The PDK used here is ASAP7 with modified .lib files: the timing, capacitance and power values were changed, while the .lef, .gds and wire RC files are unchanged. All results below are for the modified .lib, and differ from what the original PDK gives.

$ cat config.mk
export PLATFORM = asap7
export DESIGN_NAME = serial_pattern_feeder
export DESIGN_NICKNAME = d
export VERILOG_FILES = /design/src/rtl/serial_pattern_feeder.sv
export SDC_FILE = /design/constraint.sdc
export NUM_CORES = 1
export LEC_CHECK = 0
export ABC_AREA = 1
export BUFFER_PORTS_ARGS = -buffer_cell BUFx4_ASAP7_75t_R
export CORE_ASPECT_RATIO = 1.4
export CORE_MARGIN = 1
export CORE_UTILIZATION = 58
export CORNER = WC
export DETAILED_ROUTE_END_ITERATION = 7
export PLACE_DENSITY = 0.81
export SYNTH_ARGS = -nofsm -noshare
export SYNTH_HDL_FRONTEND = slang
export SYNTH_SLANG_ARGS = --single-unit
export WC_NLDM_LIB_FILES = /design/modified/asap7sc7p5t_AO_RVT_SS_nldm_211120.lib /design/modified/asap7sc7p5t_INVBUF_RVT_SS_nldm_220122.lib /design/modified/asap7sc7p5t_OA_RVT_SS_nldm_211120.lib /design/modified/asap7sc7p5t_SIMPLE_RVT_SS_nldm_211120.lib /design/modified/asap7sc7p5t_SEQ_RVT_SS_nldm_220123.lib
$ cat constraint.sdc
# times in ps, capacitances in fF
create_clock -name clk -period 860 [get_ports clk]
set_input_delay 43 -clock clk [delete_from_list [all_inputs] [get_ports clk]]
set_output_delay 43 -clock clk [all_outputs]
set_load 2 [all_outputs]
$ cat src/rtl/serial_pattern_feeder.sv
// rtl/serial_pattern_feeder.sv - MSB-first serial stimulus shifter with per-bit hold and strobe.
// Optional SERIAL_FEEDER_LOOP_EN: repeat frames back-to-back from the shadow register.
module serial_pattern_feeder #(
  parameter int WIDTH = 8,
  parameter int DIV   = 4
) (
  input  logic                       clk,
  input  logic                       reset,
  input  logic                       load,
  input  logic [WIDTH-1:0]           din,
  input  logic                       start,
  output logic                       w,
  output logic                       bit_tick,
  output logic                       busy,
  output logic                       done,
  output logic [$clog2(WIDTH+1)-1:0] bits_left
);

  localparam int PW  = (DIV > 1) ? $clog2(DIV) : 1;
  localparam int BLW = $clog2(WIDTH + 1);
  localparam logic [PW-1:0]  PRE_MAX = PW'(DIV - 1);
  localparam logic [BLW-1:0] BL_FULL = BLW'(WIDTH);

  typedef enum logic [1:0] {IDLE, SHIFT, DONE} state_t;

  state_t           r_state;
  state_t           w_state_nxt;
  logic [WIDTH-1:0] r_shadow;
  logic [WIDTH-1:0] r_shift;
  logic [PW-1:0]    r_pre;
  logic [BLW-1:0]   r_bits_left;
  logic             r_w;
  logic             r_busy;
  logic             r_done;

  logic             w_tick;
  logic             w_last;
  logic [WIDTH-1:0] w_pattern;
  logic [WIDTH-1:0] w_shift_nxt;

  assign w_tick      = (r_state == SHIFT) && (r_pre == PRE_MAX);
  assign w_last      = w_tick && (r_bits_left == BLW'(1));
  // A load on the same edge as start bypasses the shadow so the new word goes out at once.
  assign w_pattern   = load ? din : r_shadow;
  assign w_shift_nxt = r_shift << 1;

  assign w         = r_w;
  assign bit_tick  = w_tick;
  assign busy      = r_busy;
  assign done      = r_done;
  assign bits_left = r_bits_left;

  always_ff @(posedge clk or posedge reset) begin
    if (reset) r_state <= IDLE;
    else       r_state <= w_state_nxt;
  end

  always_comb begin
    w_state_nxt = r_state;
    case (r_state)
      IDLE: if (start) w_state_nxt = SHIFT;
`ifdef SERIAL_FEEDER_LOOP_EN
      SHIFT: if (start) w_state_nxt = IDLE;
`else
      SHIFT: if (w_last) w_state_nxt = DONE;
`endif
      DONE:    w_state_nxt = IDLE;
      default: w_state_nxt = IDLE;
    endcase
  end

  always_ff @(posedge clk or posedge reset) begin
    if (reset) begin
      r_shadow    <= '0;
      r_shift     <= '0;
      r_pre       <= '0;
      r_bits_left <= '0;
      r_w         <= 1'b0;
      r_busy      <= 1'b0;
      r_done      <= 1'b0;
    end else begin
      r_done <= 1'b0;
      if (load) r_shadow <= din;
      case (r_state)
        IDLE: begin
          if (start) begin
            r_shift     <= w_pattern;
            r_bits_left <= BL_FULL;
            r_pre       <= '0;
            r_busy      <= 1'b1;
            r_w         <= w_pattern[WIDTH-1];
          end
        end
        SHIFT: begin
`ifdef SERIAL_FEEDER_LOOP_EN
          if (start) begin
            r_pre       <= '0;
            r_bits_left <= '0;
            r_w         <= 1'b0;
            r_busy      <= 1'b0;
          end else
`endif
          if (w_tick) begin
            r_pre <= '0;
            if (w_last) begin
              r_done <= 1'b1;
`ifdef SERIAL_FEEDER_LOOP_EN
              // Reload from shadow so loads made during the frame take effect without a gap.
              r_shift     <= r_shadow;
              r_bits_left <= BL_FULL;
              r_w         <= r_shadow[WIDTH-1];
`else
              r_shift     <= w_shift_nxt;
              r_bits_left <= '0;
              r_w         <= 1'b0;
              r_busy      <= 1'b0;
`endif
            end else begin
              r_shift     <= w_shift_nxt;
              r_bits_left <= r_bits_left - BLW'(1);
              r_w         <= w_shift_nxt[WIDTH-1];
            end
          end else begin
            r_pre <= r_pre + PW'(1);
          end
        end
        default: ;
      endcase
    end
  end

endmodule

$ cat asap7_excerpts/config.mk
# From asap7/config.mk (excerpt)
# The design's config.mk overrides what is set with ?=.
export DONT_USE_CELLS          = *x1p*_ASAP7* *xp*_ASAP7*
export DONT_USE_CELLS          += SDF* ICG*
export MIN_ROUTING_LAYER       ?= M2
export MIN_CLK_ROUTING_LAYER   ?= M4
export MAX_ROUTING_LAYER       ?= M7
$ cat asap7_excerpts/tech.lef
# From asap7/lef/asap7_tech_1x_201209.lef (excerpt)
LAYER M2
  TYPE ROUTING ;
  DIRECTION HORIZONTAL ;
  WIDTH 0.018 ;
  PITCH 0.045 0.036 ;
END M2
LAYER M3
  TYPE ROUTING ;
  DIRECTION VERTICAL ;
  PITCH 0.036 ;
  WIDTH 0.018 ;
END M3
LAYER M4
  TYPE ROUTING ;
  DIRECTION HORIZONTAL ;
  PITCH 0.048 ;
  WIDTH 0.024 ;
END M4
LAYER M5
  TYPE ROUTING ;
  DIRECTION VERTICAL ;
  PITCH 0.048 ;
  WIDTH 0.024 ;
END M5
LAYER M6
  TYPE ROUTING ;
  DIRECTION HORIZONTAL ;
  PITCH 0.064 ;
  WIDTH 0.032 ;
END M6
LAYER M7
  TYPE ROUTING ;
  DIRECTION VERTICAL ;
  PITCH 0.064 ;
  WIDTH 0.032 ;
  TYPE ROUTING ;
  DIRECTION VERTICAL ;
END M7
# From asap7/lef/asap7sc7p5t_28_R_1x_220121a.lef (excerpt)
SITE asap7sc7p5t
  CLASS CORE ;
  SIZE 0.054 BY 0.270 ;
END asap7sc7p5t
$ cat asap7_excerpts/setRC.tcl
# From asap7/setRC.tcl (excerpt)
# kohm/um and fF/um, for estimates until the routed wires are extracted.
set_layer_rc -layer M2 -resistance 4.62311E-02 -capacitance 1.84542E-01
set_layer_rc -layer M3 -resistance 3.63251E-02 -capacitance 1.53955E-01
set_layer_rc -layer M4 -resistance 2.03083E-02 -capacitance 1.89434E-01
set_layer_rc -layer M5 -resistance 1.93005E-02 -capacitance 1.71593E-01
set_layer_rc -layer M6 -resistance 1.18619E-02 -capacitance 1.76146E-01
set_layer_rc -layer M7 -resistance 1.25311E-02 -capacitance 1.47030E-01
set_wire_rc -signal -resistance 3.23151E-02 -capacitance 1.73323E-01
set_wire_rc -clock -resistance 5.13971E-02 -capacitance 1.44549E-01
$ cat asap7_excerpts/modified/cells.lib
/* Modified .lib (not the original ASAP7 values) */
/* Excerpt of the modified library that the flow read. It holds, for a selection of cell families,
   the type with the most total area after synthesis of the first run. It also covers part of the
   worst setup path after layout of the first run. Some of that path's arcs have their delay table,
   with only the index points near the path's slews and loads. The other tables are samples, cut to
   their first index points. All files have the units and conditions of the first. Other cells,
   attributes and tables are omitted. */
/* /design/modified/asap7sc7p5t_AO_RVT_SS_nldm_211120.lib (modified) */
library (asap7sc7p5t_AO_RVT_SS_nldm_211120) {
  delay_model : table_lookup;
  capacitive_load_unit (1,ff);
  leakage_power_unit : "1pW";
  time_unit : "1ps";
  voltage_unit : "1V";
  input_threshold_pct_fall : 50;
  input_threshold_pct_rise : 50;
  nom_voltage : 0.63;
  output_threshold_pct_fall : 50;
  output_threshold_pct_rise : 50;
  slew_lower_threshold_pct_fall : 10;
  slew_lower_threshold_pct_rise : 10;
  slew_upper_threshold_pct_fall : 90;
  slew_upper_threshold_pct_rise : 90;
  lu_table_template (delay_template_7x7_x1) {
    variable_1 : input_net_transition;
    variable_2 : total_output_net_capacitance;
  }
  power_lut_template (power_template_7x7_x1) {
    variable_1 : input_transition_time;
    variable_2 : total_output_net_capacitance;
  }
  cell (AOI21x1_ASAP7_75t_R) {
    area : 0.11664;
    leakage_power () {
      value : 2966.38;
    }
    pin (Y) {
      direction : output;
      function : "(!A1 * !B) + (!A2 * !B)";
      max_capacitance : 23.04;
      timing () {
        related_pin : "A1";
        timing_sense : negative_unate;
        timing_type : combinational;
        cell_rise (delay_template_7x7_x1) {
          index_1 ("5, 10");
          index_2 ("0.36, 0.72, 1.44");
          values ( \
            "9.27426, 11.1671, 14.8116", \
            "10.1897, 12.0963, 15.7935" \
          );
        }
      }
      internal_power () {
        related_pin : "B";
        when : "(!A1 * !A2)";
        rise_power (power_template_7x7_x1) {
          index_1 ("5, 10, 20");
          index_2 ("0.36, 0.72");
          values ( \
            "0.311011, 0.314819", \
            "0.305651, 0.30767", \
            "0.299465, 0.301453" \
          );
        }
      }
    }
    pin (A1) {
      direction : input;
      capacitance : 1.41035;
    }
    pin (A2) {
      direction : input;
      capacitance : 1.21293;
    }
    pin (B) {
      direction : input;
      capacitance : 1.4609;
    }
  }
}
/* /design/modified/asap7sc7p5t_INVBUF_RVT_SS_nldm_220122.lib (modified) */
library (asap7sc7p5t_INVBUF_RVT_SS_nldm_211120) {
  lu_table_template (delay_template_7x7_x1) {
    variable_1 : input_net_transition;
    variable_2 : total_output_net_capacitance;
  }
  cell (BUFx12f_ASAP7_75t_R) {
    area : 0.26244;
    leakage_power () {
      value : 11881.2;
    }
    pin (Y) {
      direction : output;
      function : "A";
      max_capacitance : 368.64;
    }
    pin (A) {
      direction : input;
      capacitance : 2.28458;
    }
  }
  cell (BUFx4_ASAP7_75t_R) {
    area : 0.10206;
    pin (Y) {
      direction : output;
      function : "A";
      max_capacitance : 184.32;
      timing () {
        related_pin : "A";
        timing_sense : positive_unate;
        timing_type : combinational;
        cell_fall (delay_template_7x7_x1) {
          index_1 ("20, 40, 80");
          index_2 ("2.88, 5.76");
          values ( \
            "58.3031, 65.5308", \
            "68.0098, 75.1609", \
            "86.0781, 93.3569" \
          );
        }
      }
    }
    pin (A) {
      direction : input;
      capacitance : 0.536954;
    }
  }
  cell (INVx1_ASAP7_75t_R) {
    area : 0.04374;
    leakage_power () {
      value : 855.661;
    }
    pin (Y) {
      direction : output;
      function : "!A";
      max_capacitance : 46.08;
    }
    pin (A) {
      direction : input;
      capacitance : 0.596129;
    }
  }
  cell (INVx5_ASAP7_75t_R) {
    area : 0.10206;
    pin (Y) {
      direction : output;
      function : "!A";
      max_capacitance : 184.32;
      timing () {
        related_pin : "A";
        timing_sense : negative_unate;
        timing_type : combinational;
        cell_fall (delay_template_7x7_x1) {
          index_1 ("80, 160");
          index_2 ("5.76, 11.52, 23.04");
          values ( \
            "28.1342, 38.7056, 53.8795", \
            "38.1414, 52.911, 74.7735" \
          );
        }
      }
    }
    pin (A) {
      direction : input;
      capacitance : 2.77872;
    }
  }
}
/* /design/modified/asap7sc7p5t_OA_RVT_SS_nldm_211120.lib (modified) */
library (asap7sc7p5t_OA_RVT_SS_nldm_211120) {
  lu_table_template (delay_template_7x7_x1) {
    variable_1 : input_net_transition;
    variable_2 : total_output_net_capacitance;
  }
  cell (OAI21x1_ASAP7_75t_R) {
    area : 0.11664;
    leakage_power () {
      value : 2844.72;
    }
    pin (Y) {
      direction : output;
      function : "(!A1 * !A2) + (!B)";
      max_capacitance : 46.08;
      timing () {
        related_pin : "A1";
        timing_sense : negative_unate;
        timing_type : combinational;
        cell_rise (delay_template_7x7_x1) {
          index_1 ("5, 10");
          index_2 ("0.72, 1.44, 2.88");
          values ( \
            "20.7036, 27.11, 39.726", \
            "22.6364, 29.0124, 41.7191" \
          );
        }
      }
    }
    pin (A1) {
      direction : input;
      capacitance : 1.00768;
    }
    pin (A2) {
      direction : input;
      capacitance : 0.85688;
    }
    pin (B) {
      direction : input;
      capacitance : 1.14421;
    }
  }
}
/* /design/modified/asap7sc7p5t_SIMPLE_RVT_SS_nldm_211120.lib (modified) */
library (asap7sc7p5t_SIMPLE_RVT_SS_nldm_211120) {
  lu_table_template (delay_template_7x7_x1) {
    variable_1 : input_net_transition;
    variable_2 : total_output_net_capacitance;
  }
  power_lut_template (power_template_7x7_x1) {
    variable_1 : input_transition_time;
    variable_2 : total_output_net_capacitance;
  }
  cell (NAND2x1_ASAP7_75t_R) {
    area : 0.08748;
    leakage_power () {
      value : 2019.4;
    }
    pin (Y) {
      direction : output;
      function : "(!A) + (!B)";
      max_capacitance : 46.08;
      internal_power () {
        related_pin : "B";
        rise_power (power_template_7x7_x1) {
          index_1 ("5, 10, 20");
          index_2 ("0.72, 1.44");
          values ( \
            "0.156382, 0.161274", \
            "0.14996, 0.156084", \
            "0.144972, 0.148276" \
          );
        }
      }
    }
    pin (A) {
      direction : input;
      capacitance : 0.943397;
    }
    pin (B) {
      direction : input;
      capacitance : 0.942933;
    }
  }
  cell (NAND2x2_ASAP7_75t_R) {
    area : 0.1458;
    pin (Y) {
      direction : output;
      function : "(!A) + (!B)";
      max_capacitance : 92.16;
      timing () {
        related_pin : "B";
        timing_sense : negative_unate;
        timing_type : combinational;
        cell_rise (delay_template_7x7_x1) {
          index_1 ("20, 40, 80");
          index_2 ("2.88, 5.76, 11.52");
          values ( \
            "20.0214, 28.5652, 45.1999", \
            "26.324, 35.1415, 51.6822", \
            "35.1565, 47.0332, 65.0367" \
          );
        }
      }
    }
    pin (A) {
      direction : input;
      capacitance : 1.82704;
    }
    pin (B) {
      direction : input;
      capacitance : 1.94917;
    }
  }
  cell (NOR2x1_ASAP7_75t_R) {
    area : 0.08748;
    leakage_power () {
      value : 2502.18;
    }
    pin (Y) {
      direction : output;
      function : "(!A * !B)";
      max_capacitance : 46.08;
      timing () {
        related_pin : "A";
        timing_sense : negative_unate;
        timing_type : combinational;
        cell_rise (delay_template_7x7_x1) {
          index_1 ("5, 10");
          index_2 ("0.72, 1.44, 2.88");
          values ( \
            "19.9409, 26.5906, 39.7447", \
            "22.2748, 28.9738, 42.182" \
          );
        }
      }
    }
    pin (A) {
      direction : input;
      capacitance : 1.3539;
    }
    pin (B) {
      direction : input;
      capacitance : 1.37614;
    }
  }
  cell (OR2x2_ASAP7_75t_R) {
    area : 0.08748;
    leakage_power () {
      value : 3281;
    }
    pin (Y) {
      direction : output;
      function : "(A) + (B)";
      max_capacitance : 92.16;
      timing () {
        related_pin : "A";
        timing_sense : positive_unate;
        timing_type : combinational;
        cell_rise (delay_template_7x7_x1) {
          index_1 ("5, 10");
          index_2 ("1.44, 2.88, 5.76");
          values ( \
            "25.7096, 30.9391, 40.4042", \
            "27.5655, 32.7901, 42.2849" \
          );
        }
      }
    }
    pin (A) {
      direction : input;
      capacitance : 0.482495;
    }
    pin (B) {
      direction : input;
      capacitance : 0.496557;
    }
  }
  cell (TIEHIx1_ASAP7_75t_R) {
    area : 0.04374;
    leakage_power () {
      value : 1.56864;
    }
    pin (H) {
      direction : output;
      function : "1";
    }
  }
  cell (XNOR2x2_ASAP7_75t_R) {
    area : 0.16038;
    leakage_power () {
      value : 3345.56;
    }
    pin (Y) {
      direction : output;
      function : "(A * B) + (!A * !B)";
      max_capacitance : 92.16;
      timing () {
        related_pin : "A";
        timing_sense : positive_unate;
        timing_type : combinational;
        when : "B";
        cell_rise (delay_template_7x7_x1) {
          index_1 ("5, 10, 20");
          index_2 ("1.44, 2.88");
          values ( \
            "27.7143, 32.829", \
            "28.8644, 33.9809", \
            "31.1313, 36.2384" \
          );
        }
      }
    }
    pin (A) {
      direction : input;
      capacitance : 0.974366;
    }
    pin (B) {
      direction : input;
      capacitance : 0.927494;
    }
  }
}
/* /design/modified/asap7sc7p5t_SEQ_RVT_SS_nldm_220123.lib (modified) */
library (asap7sc7p5t_SEQ_RVT_SS_nldm_220123) {
  lu_table_template (delay_template_7x7) {
    variable_1 : input_net_transition;
    variable_2 : total_output_net_capacitance;
  }
  power_lut_template (passive_power_template_7x1) {
    variable_1 : input_transition_time;
  }
  cell (DFFASRHQNx1_ASAP7_75t_R) {
    area : 0.37908;
    leakage_power () {
      value : 5646.19;
    }
    pin (QN) {
      direction : output;
      function : "IQN";
      max_capacitance : 46.08;
      timing () {
        related_pin : "CLK";
        timing_sense : non_unate;
        timing_type : rising_edge;
        cell_rise (delay_template_7x7) {
          index_1 ("40, 80, 160, 320");
          index_2 ("2.88, 5.76, 11.52");
          values ( \
            "111.714, 134.483, 174.114", \
            "122.835, 145.603, 185.224", \
            "138.554, 161.307, 200.928", \
            "160.485, 183.256, 222.87" \
          );
        }
      }
    }
    pin (CLK) {
      direction : input;
      capacitance : 0.520778;
      internal_power () {
        when : "(!D * !RESETN * !SETN * !QN)";
        rise_power (passive_power_template_7x1) {
          index_1 ("5, 10");
          values ( \
            "0.258967, 0.257049" \
          );
        }
      }
    }
    pin (D) {
      direction : input;
      capacitance : 0.633373;
    }
    pin (RESETN) {
      direction : input;
      capacitance : 0.84483;
    }
    pin (SETN) {
      direction : input;
      capacitance : 1.23169;
    }
    ff (IQN,IQNN) {
      clear : "!SETN";
      clocked_on : "CLK";
      next_state : "!D";
      preset : "!RESETN";
    }
  }
}
The following results are with the modified .lib, not the original.
# The excerpt's cells in the synthesized netlist of the first run
synth_cell_usage:
  columns: ["lib_cell", "count", "area_um2"]
  rows:
  - ["DFFASRHQNx1", 26, 9.856]
  - ["NAND2x1", 27, 2.362]
  - ["AOI21x1", 17, 1.983]
  - ["OAI21x1", 11, 1.283]
  - ["INVx1", 27, 1.181]
  - ["NAND2x2", 4, 0.583]
  - ["BUFx12f", 1, 0.262]
  - ["XNOR2x2", 1, 0.160]
  - ["INVx5", 1, 0.102]
  - ["NOR2x1", 1, 0.087]
  - ["OR2x2", 1, 0.087]
  - ["TIEHIx1", 1, 0.044]
  - ["other types (12)", 28, 3.091]
  - ["all cells", 146, 21.083]

# Slew, load and delay along the final worst setup path of the first run
# Extracted parasitics: loads include the wires, and delays are computed at the effective capacitance, not at the whole load.
layout_path_start:
  path_type: "register to output"
  launch_clk_at_ps: 102.0
layout_path_arcs:
  columns: ["lib_cell", "arc", "edges", "input_wire_delay_ps", "in_slew_ps", "fanout", "load_cap_fF", "arc_delay_ps", "out_arrival_ps"]
  rows:
  - ["DFFASRHQNx1", "CLK->QN", "rise->rise", 0.0, 95.3, 3, 3.79, 132.9, 234.9]
  - ["INVx2", "A->Y", "rise->fall", 0.2, 77.8, 1, 2.03, 25.7, 260.8]
  - ["NAND2x2", "B->Y", "fall->rise", 0.2, 28.2, 9, 11.44, 47.1, 308.1]
  - ["INVx5", "A->Y", "rise->fall", 1.0, 90.1, 13, 18.54, 49.5, 358.5]
  - ["NAND2x2", "A->Y", "fall->rise", 1.2, 61.0, 8, 11.76, 61.3, 421.0]
  - ["INVx4", "A->Y", "rise->fall", 0.7, 90.4, 2, 2.68, 23.3, 445.0]
  - ["BUFx4", "A->Y", "fall->fall", 0.1, 25.5, 1, 2.22, 59.2, 504.3]
layout_capture:
  arrival_ps: 504.6
  required_ps: 817.0
  path_slack_ps: 312.4

The following results are with the modified .lib, not the original.
==> run summary, run 1 <==
Outcome: finished, final reports clean
Die area: 64.8 µm²
Post-synthesis compound-gate area fraction: 25.1%
Vias in the first global route: 1345
Synth-to-layout area growth: 23.0%
Final setup violation count: 0
Max IR drop VDD: 3.46 mV
Adder-cell share of the synthesized area: 0%
Die extent in y: 9.13 µm
Post-synthesis cell count: 146
Pwr/cell area: 6580 nW/µm²
Logic pwr share: 57.6%
Asr flop ratio synth: 100%
Vias after detailed routing: 1344
RSZ-0062 raised after global routing: false
Syn Std Cell Area: 21.1 µm²
Clk sinks: 26
Initial Utilization: 59.8%
CP arrival: 505 ps
IO Port Bufs: 19
Synth Warn #: 1
Netlist cell types: 24
Xor/xnor cell area share of the yosys netlist: 1.52%
Clock skew: 11.5 ps
Period utilization: 63.7%
Int Power: 0.0989 mW
Critical Path End Type: output port
Largest net degree at the start of global routing: 27
Area leader, netlist: DFFASRHQNx1
Number of placed I/O pins: 20
Largest family of logic cells by synthesized area: compound AO/OA/AOI/OAI gates
Top_reg_cell synth: DFFASRHQNx1
RePlAce Congestion: 0.504
Share of layout cells above drive strength 1: 24.7%
Max Fclk: 1.83 GHz
H-tree levels: 1
Post-synth top area share: 46.7%
Tot Pwr: 0.171 mW
Num CTS Buffers: 3
Simple-gate share of the synthesized area: 15.6%
Clock Power Share: 9.4%
Max-slew violations: 0
First drt pass iteration count: 2
Layout Nets: 211
Core Area: 35.3 µm²
Die W: 7.10 µm
Register share of total power: 33.0%
WL per Instance: 1.30 µm
Switch share: 41.9%
Root buf cell: BUFx2
Worst min-delay path class: input pin to register
Worst Tran Pin Value: 202 ps
Final hold slack: 14.5 ps
Gr usage total: 6.71%
Crit-path max FO: 13
Final Hold Vio Count: 0
Max Buffers Root-to-Sink: 2
Number of remaining DRC errors: 0
Via-to-Cell Ratio: 5.38
Synthesized flop and latch total: 26
DRT iter0 DRCs: 18
CP Data Required Time: 817 ps
First-pass GRT wire length: 581 µm
CTS tree: done
Most Frequent Cell on Critical Path: NAND2x2
Final WL: 326 µm
Max-slew headroom: 36.8%
Antenna cells: 0
Worst-Skew Late Latency: 102 ps
Clock input transition at the sequential cells of the worst setup and hold paths: 95 ps
Slowest stage cell, crit path: DFFASRHQNx1
Minimum clock period: 548 ps
CP Class: register to output port
Synth area leaders: DFFASRHQNx1, NAND2x1, AOI21x1, OAI21x1, INVx1
Switching power: 0.0714 mW
Dpl hpwl: 259 µm
Site Rows: 26
CP Launch Type: register
Crit-path max cell delay: 133 ps
Synth cell count leaders: INVx1, NAND2x1, DFFASRHQNx1
Setup tns final: 0 ps
Max_cap viols: 0
Register area share after synthesis: 46.7%
Overflow after GRT: 0
Leak Pwr: 322 nW
Critical path, cell by cell: INVx2, NAND2x2, INVx5, NAND2x2, INVx4, BUFx4
Post-route ant nets: 0
Mean Syn Cell Area: 0.144 µm²
## cells by family (layout without fill, tap and decap cells)
family | Yosys count | in the layout
other | 1 | 26
flip-flops | 26 | 26
XOR/XNOR | 2 | 2
AO/OA/AOI/OAI | 46 | 46
buffers and inverters | 37 | 64
AND/OR/NAND/NOR | 34 | 34
## power by group through the flow
stage                     registers (mW)  clock network, mW  logic, mW
after global placement            0.0568                  0     0.0960
final                             0.0563             0.0161     0.0983
after detailed placement          0.0572                  0     0.0972
after floorplan                   0.0542                  0     0.0938
after CTS                         0.0563             0.0163     0.0984
after global routing              0.0569             0.0170      0.103
## cell usage in the layout, fill, tap and decap left out, drive strengths merged
cell	synthesis	layout
AO22	1	1
AOI21	17	17
DFFASRHQN	26	26
XNOR2	1	1
AOI22	6	6
XOR2	1	1
TIEHI	1	26
INV	30	30
OR2	1	1
NAND2	31	31
AO21	11	11
BUF	7	34
NOR2	1	1
OAI21	11	11
NAND3	1	1
## per-stage QoR
stage	setup WS (ps)	instances	util [%]	area [µm²]
floorplan	506	171	-	22.2
global placement	430	235	70.3	24.8
detailed placement	418	235	70.3	24.8
CTS	311	249	73.3	25.9
global route	295	250	73.5	25.9
finish	312	250	73.5	25.9
## final cells by class
class,count,area (µm²)
clock buffer,4,0.335
fill,190,9.33
inverter,30,1.44
multi-input combinational,82,8.89
sequential,26,9.86
tap,52,1.52
tie,26,1.14
timing repair buffer,30,2.74
## worst paths after layout
check,from,depth (start not counted),endpoint,slack [ps]
max,r_state[0],6,bit_tick,312
max reg2reg,r_state[0],6,bits_left[1],411
min,din[7],4,r_shadow[7],15
max in group asynchronous,reset,3,r_shadow[1],773
min in group asynchronous,reset,3,r_shadow[0],26
min reg2reg,r_shadow[1],1,r_shadow[1],86
## timing repair
item	4_1_cts	5_1_grt
hold endpoints to repair	34	4
setup buffers	0	0
resized for setup	0	0
hold buffers	10	1
## routing by layer
layer,GRT usage (%),routed length [µm],vias to the layer above
M1,-,-,531
M2,14.9,116,746
M3,14.1,181,54
M4,1.49,18,13
M5,2.01,9,0
M6,0,0,0
M7,0,0,-
## worst max-delay path: cells and delay by family, from the launching register on
family | cells | cell delay (ps)
buffers and inverters | 4 | 158
DFF | 1 | 133
and+or+nand+nor | 2 | 108
## registers in the layout (all words and copies together) (netlist names)
register   count
w              1
r_state        2
r_pre          2
r_shift        7
done           1
bits_left      4
r_shadow       8
busy           1
(Power assumes the default switching activity.)
==> run 2: changes to the inputs <==
Settings changed: CORE_UTILIZATION 58 to 57, PLACE_DENSITY 0.81 to 0.8.
Clock period 860 ps to 570 ps, I/O delays scaled along.
The following results are with the modified .lib, not the original.
==> run 2 against run 1 <==
Against the previous run: clock-buffer cell count unchanged; clock skew rose by 1.8 ps; flip-flop and latch count unchanged; worst setup slack got worse by 280 ps; cell area rose by 2.0%; utilization up 0.65 points; non-clock buffer count up 7; die area up 1.3%; sequential share of layout area shrank 0.73 points; critical path depth unchanged.
==> run summary, run 2 (synthesis results as in run 1) <==
Max IR drop VDD: 4.40 mV
Crit path from: r_state[0]
Initial Utilization: 59.2%
WL per Instance: 1.30 µm
Tot Pwr: 0.259 mW
Vias after detailed routing: 1373
Largest net degree at the start of global routing: 27
Clk sinks: 26
Worst-Skew Late Latency: 104 ps
First-pass GRT wire length: 570 µm
Reg-to-reg critical path startpoint: r_state[0]
Site Rows: 26
Outcome: finished, final reports clean
Post-route ant nets: 0
Final WL: 334 µm
Worst min-delay path class: input pin to register
Final non-filler cell total: 257
Die area: 65.6 µm²
Minimum clock period: 538 ps
CTS tree: done
CP Class: register to output port
Antenna cells: 0
Share of layout cells above drive strength 1: 27.3%
Commonest non-fill, non-tap cells in the layout: NAND2x1, INVx1, DFFASRHQNx1, TIEHIx1, BUFx2
Num CTS Buffers: 3
Die W: 7.14 µm
Max FFs per register: 8
Dpl hpwl: 257 µm
Fill cells: 185
Vias in the first global route: 1367
M2 Routed Length: 114 µm
Die extent in y: 9.20 µm
Max Fclk: 1.86 GHz
RSZ-0062 raised after global routing: false
IO Port Bufs: 19
Max-slew violations: 0
M3 WL post-DR: 187 µm
RePlAce Congestion: 0.525
Final Hold Vio Count: 0
Number of placed I/O pins: 20
Period utilization: 94.4%
Root buf cell: BUFx2
M4 wire len: 21 µm
Max Buffers Root-to-Sink: 2
Overflow after GRT: 0
Dpl cells: 235
Leak Pwr: 329 nW
First drt pass iteration count: 3
Critical Path End Type: output port
CP arrival: 510 ps
Pwr/cell area: 9800 nW/µm²
Register area: 9.86 µm²
Dpl cell area: 24.8 µm²
DRT iter0 DRCs: 7
Top reg by flops: r_shadow
Clock skew: 13.3 ps
Max-slew headroom: 38.2%
Most common cell after layout, fill and taps aside: NAND2x1
Setup tns final: 0 ps
Fin area: 26.4 µm²
Synth-to-layout area growth: 25.4%
CP Launch Type: register
Footprint of the multi-input gates: 8.89 µm²
CP Data Required Time: 542 ps
Core Area: 35.6 µm²
Crit-path max FO: 13
H-tree levels: 1
Gr usage total: 6.60%
Number of remaining DRC errors: 0
Final setup violation count: 0
Hold path start: load
Layout Nets: 218
Via-to-Cell Ratio: 5.34
Clock input transition at the sequential cells of the worst setup and hold paths: 96 ps
Cts repair resizes: 0
Max_cap viols: 0
Worst Tran Pin Value: 198 ps
==> run 2: worst max-delay path, cell delays in order, from the launching register on <==
cell         delay (ps)
DFFASRHQNx1         134
INVx2                26
NAND2x2              48
INVx5                50
NAND2x2              63
INVx4                23
BUFx4                59
==> run 2: cell type report <==
cell class	count	area share [%]
Clock buffer	4	1.27
Inverter	30	5.46
Multi-Input combinational cell	82	33.6
Sequential cell	26	37.3
Tap cell	52	5.74
Tie cell	26	4.30
Timing Repair Buffer	37	12.3
==> run 2: stage by stage <==
stage               worst slack (ps)  util [%]  hold WS [ps]
finish                          31.9      74.2          2.08
global route                    18.3      74.2         0.907
CTS                             34.0      74.2          1.30
detailed placement               130      69.6          89.9
global placement                 139      69.6          89.3
floorplan                        216         -          40.2
==> run 2: worst paths after layout <==
check	slack, ps	depth (start not counted)	endpoint
worst min register to register	94	3	w
worst max register to register	122	6	bits_left[0]
max in group asynchronous	500	3	r_shift[2]
min in group asynchronous	12	3	busy
worst max-delay path	32	6	bit_tick
worst min-delay path	2	3	r_shadow[7]
==> run 2: where the power goes <==
part / total (mW) / internal, mW / leakage (nW) / switching (mW)
clock: 0.0241 / 0.0106 / 4.95 / 0.0135
sequential: 0.0849 / 0.0721 / 89.5 / 0.0127
combinational: 0.150 / 0.0676 / 235 / 0.0820
==> run 2: timing repair <==
action	4_1_cts	5_1_grt
setup buffers	0	0
hold buffers	18	0
hold endpoints to repair	41	0
==> run 2: layer usage <==
metal  GRT usage (%)  vias to the layer above  part of all wire [%]
M2              13.7                      759                    34
M4              1.28                       14                   6.3
M1                 -                      545                     -
M5              2.05                        0                   3.3
M7                 0                        -                     0
M3              14.8                       55                    56
M6                 0                        0                     0
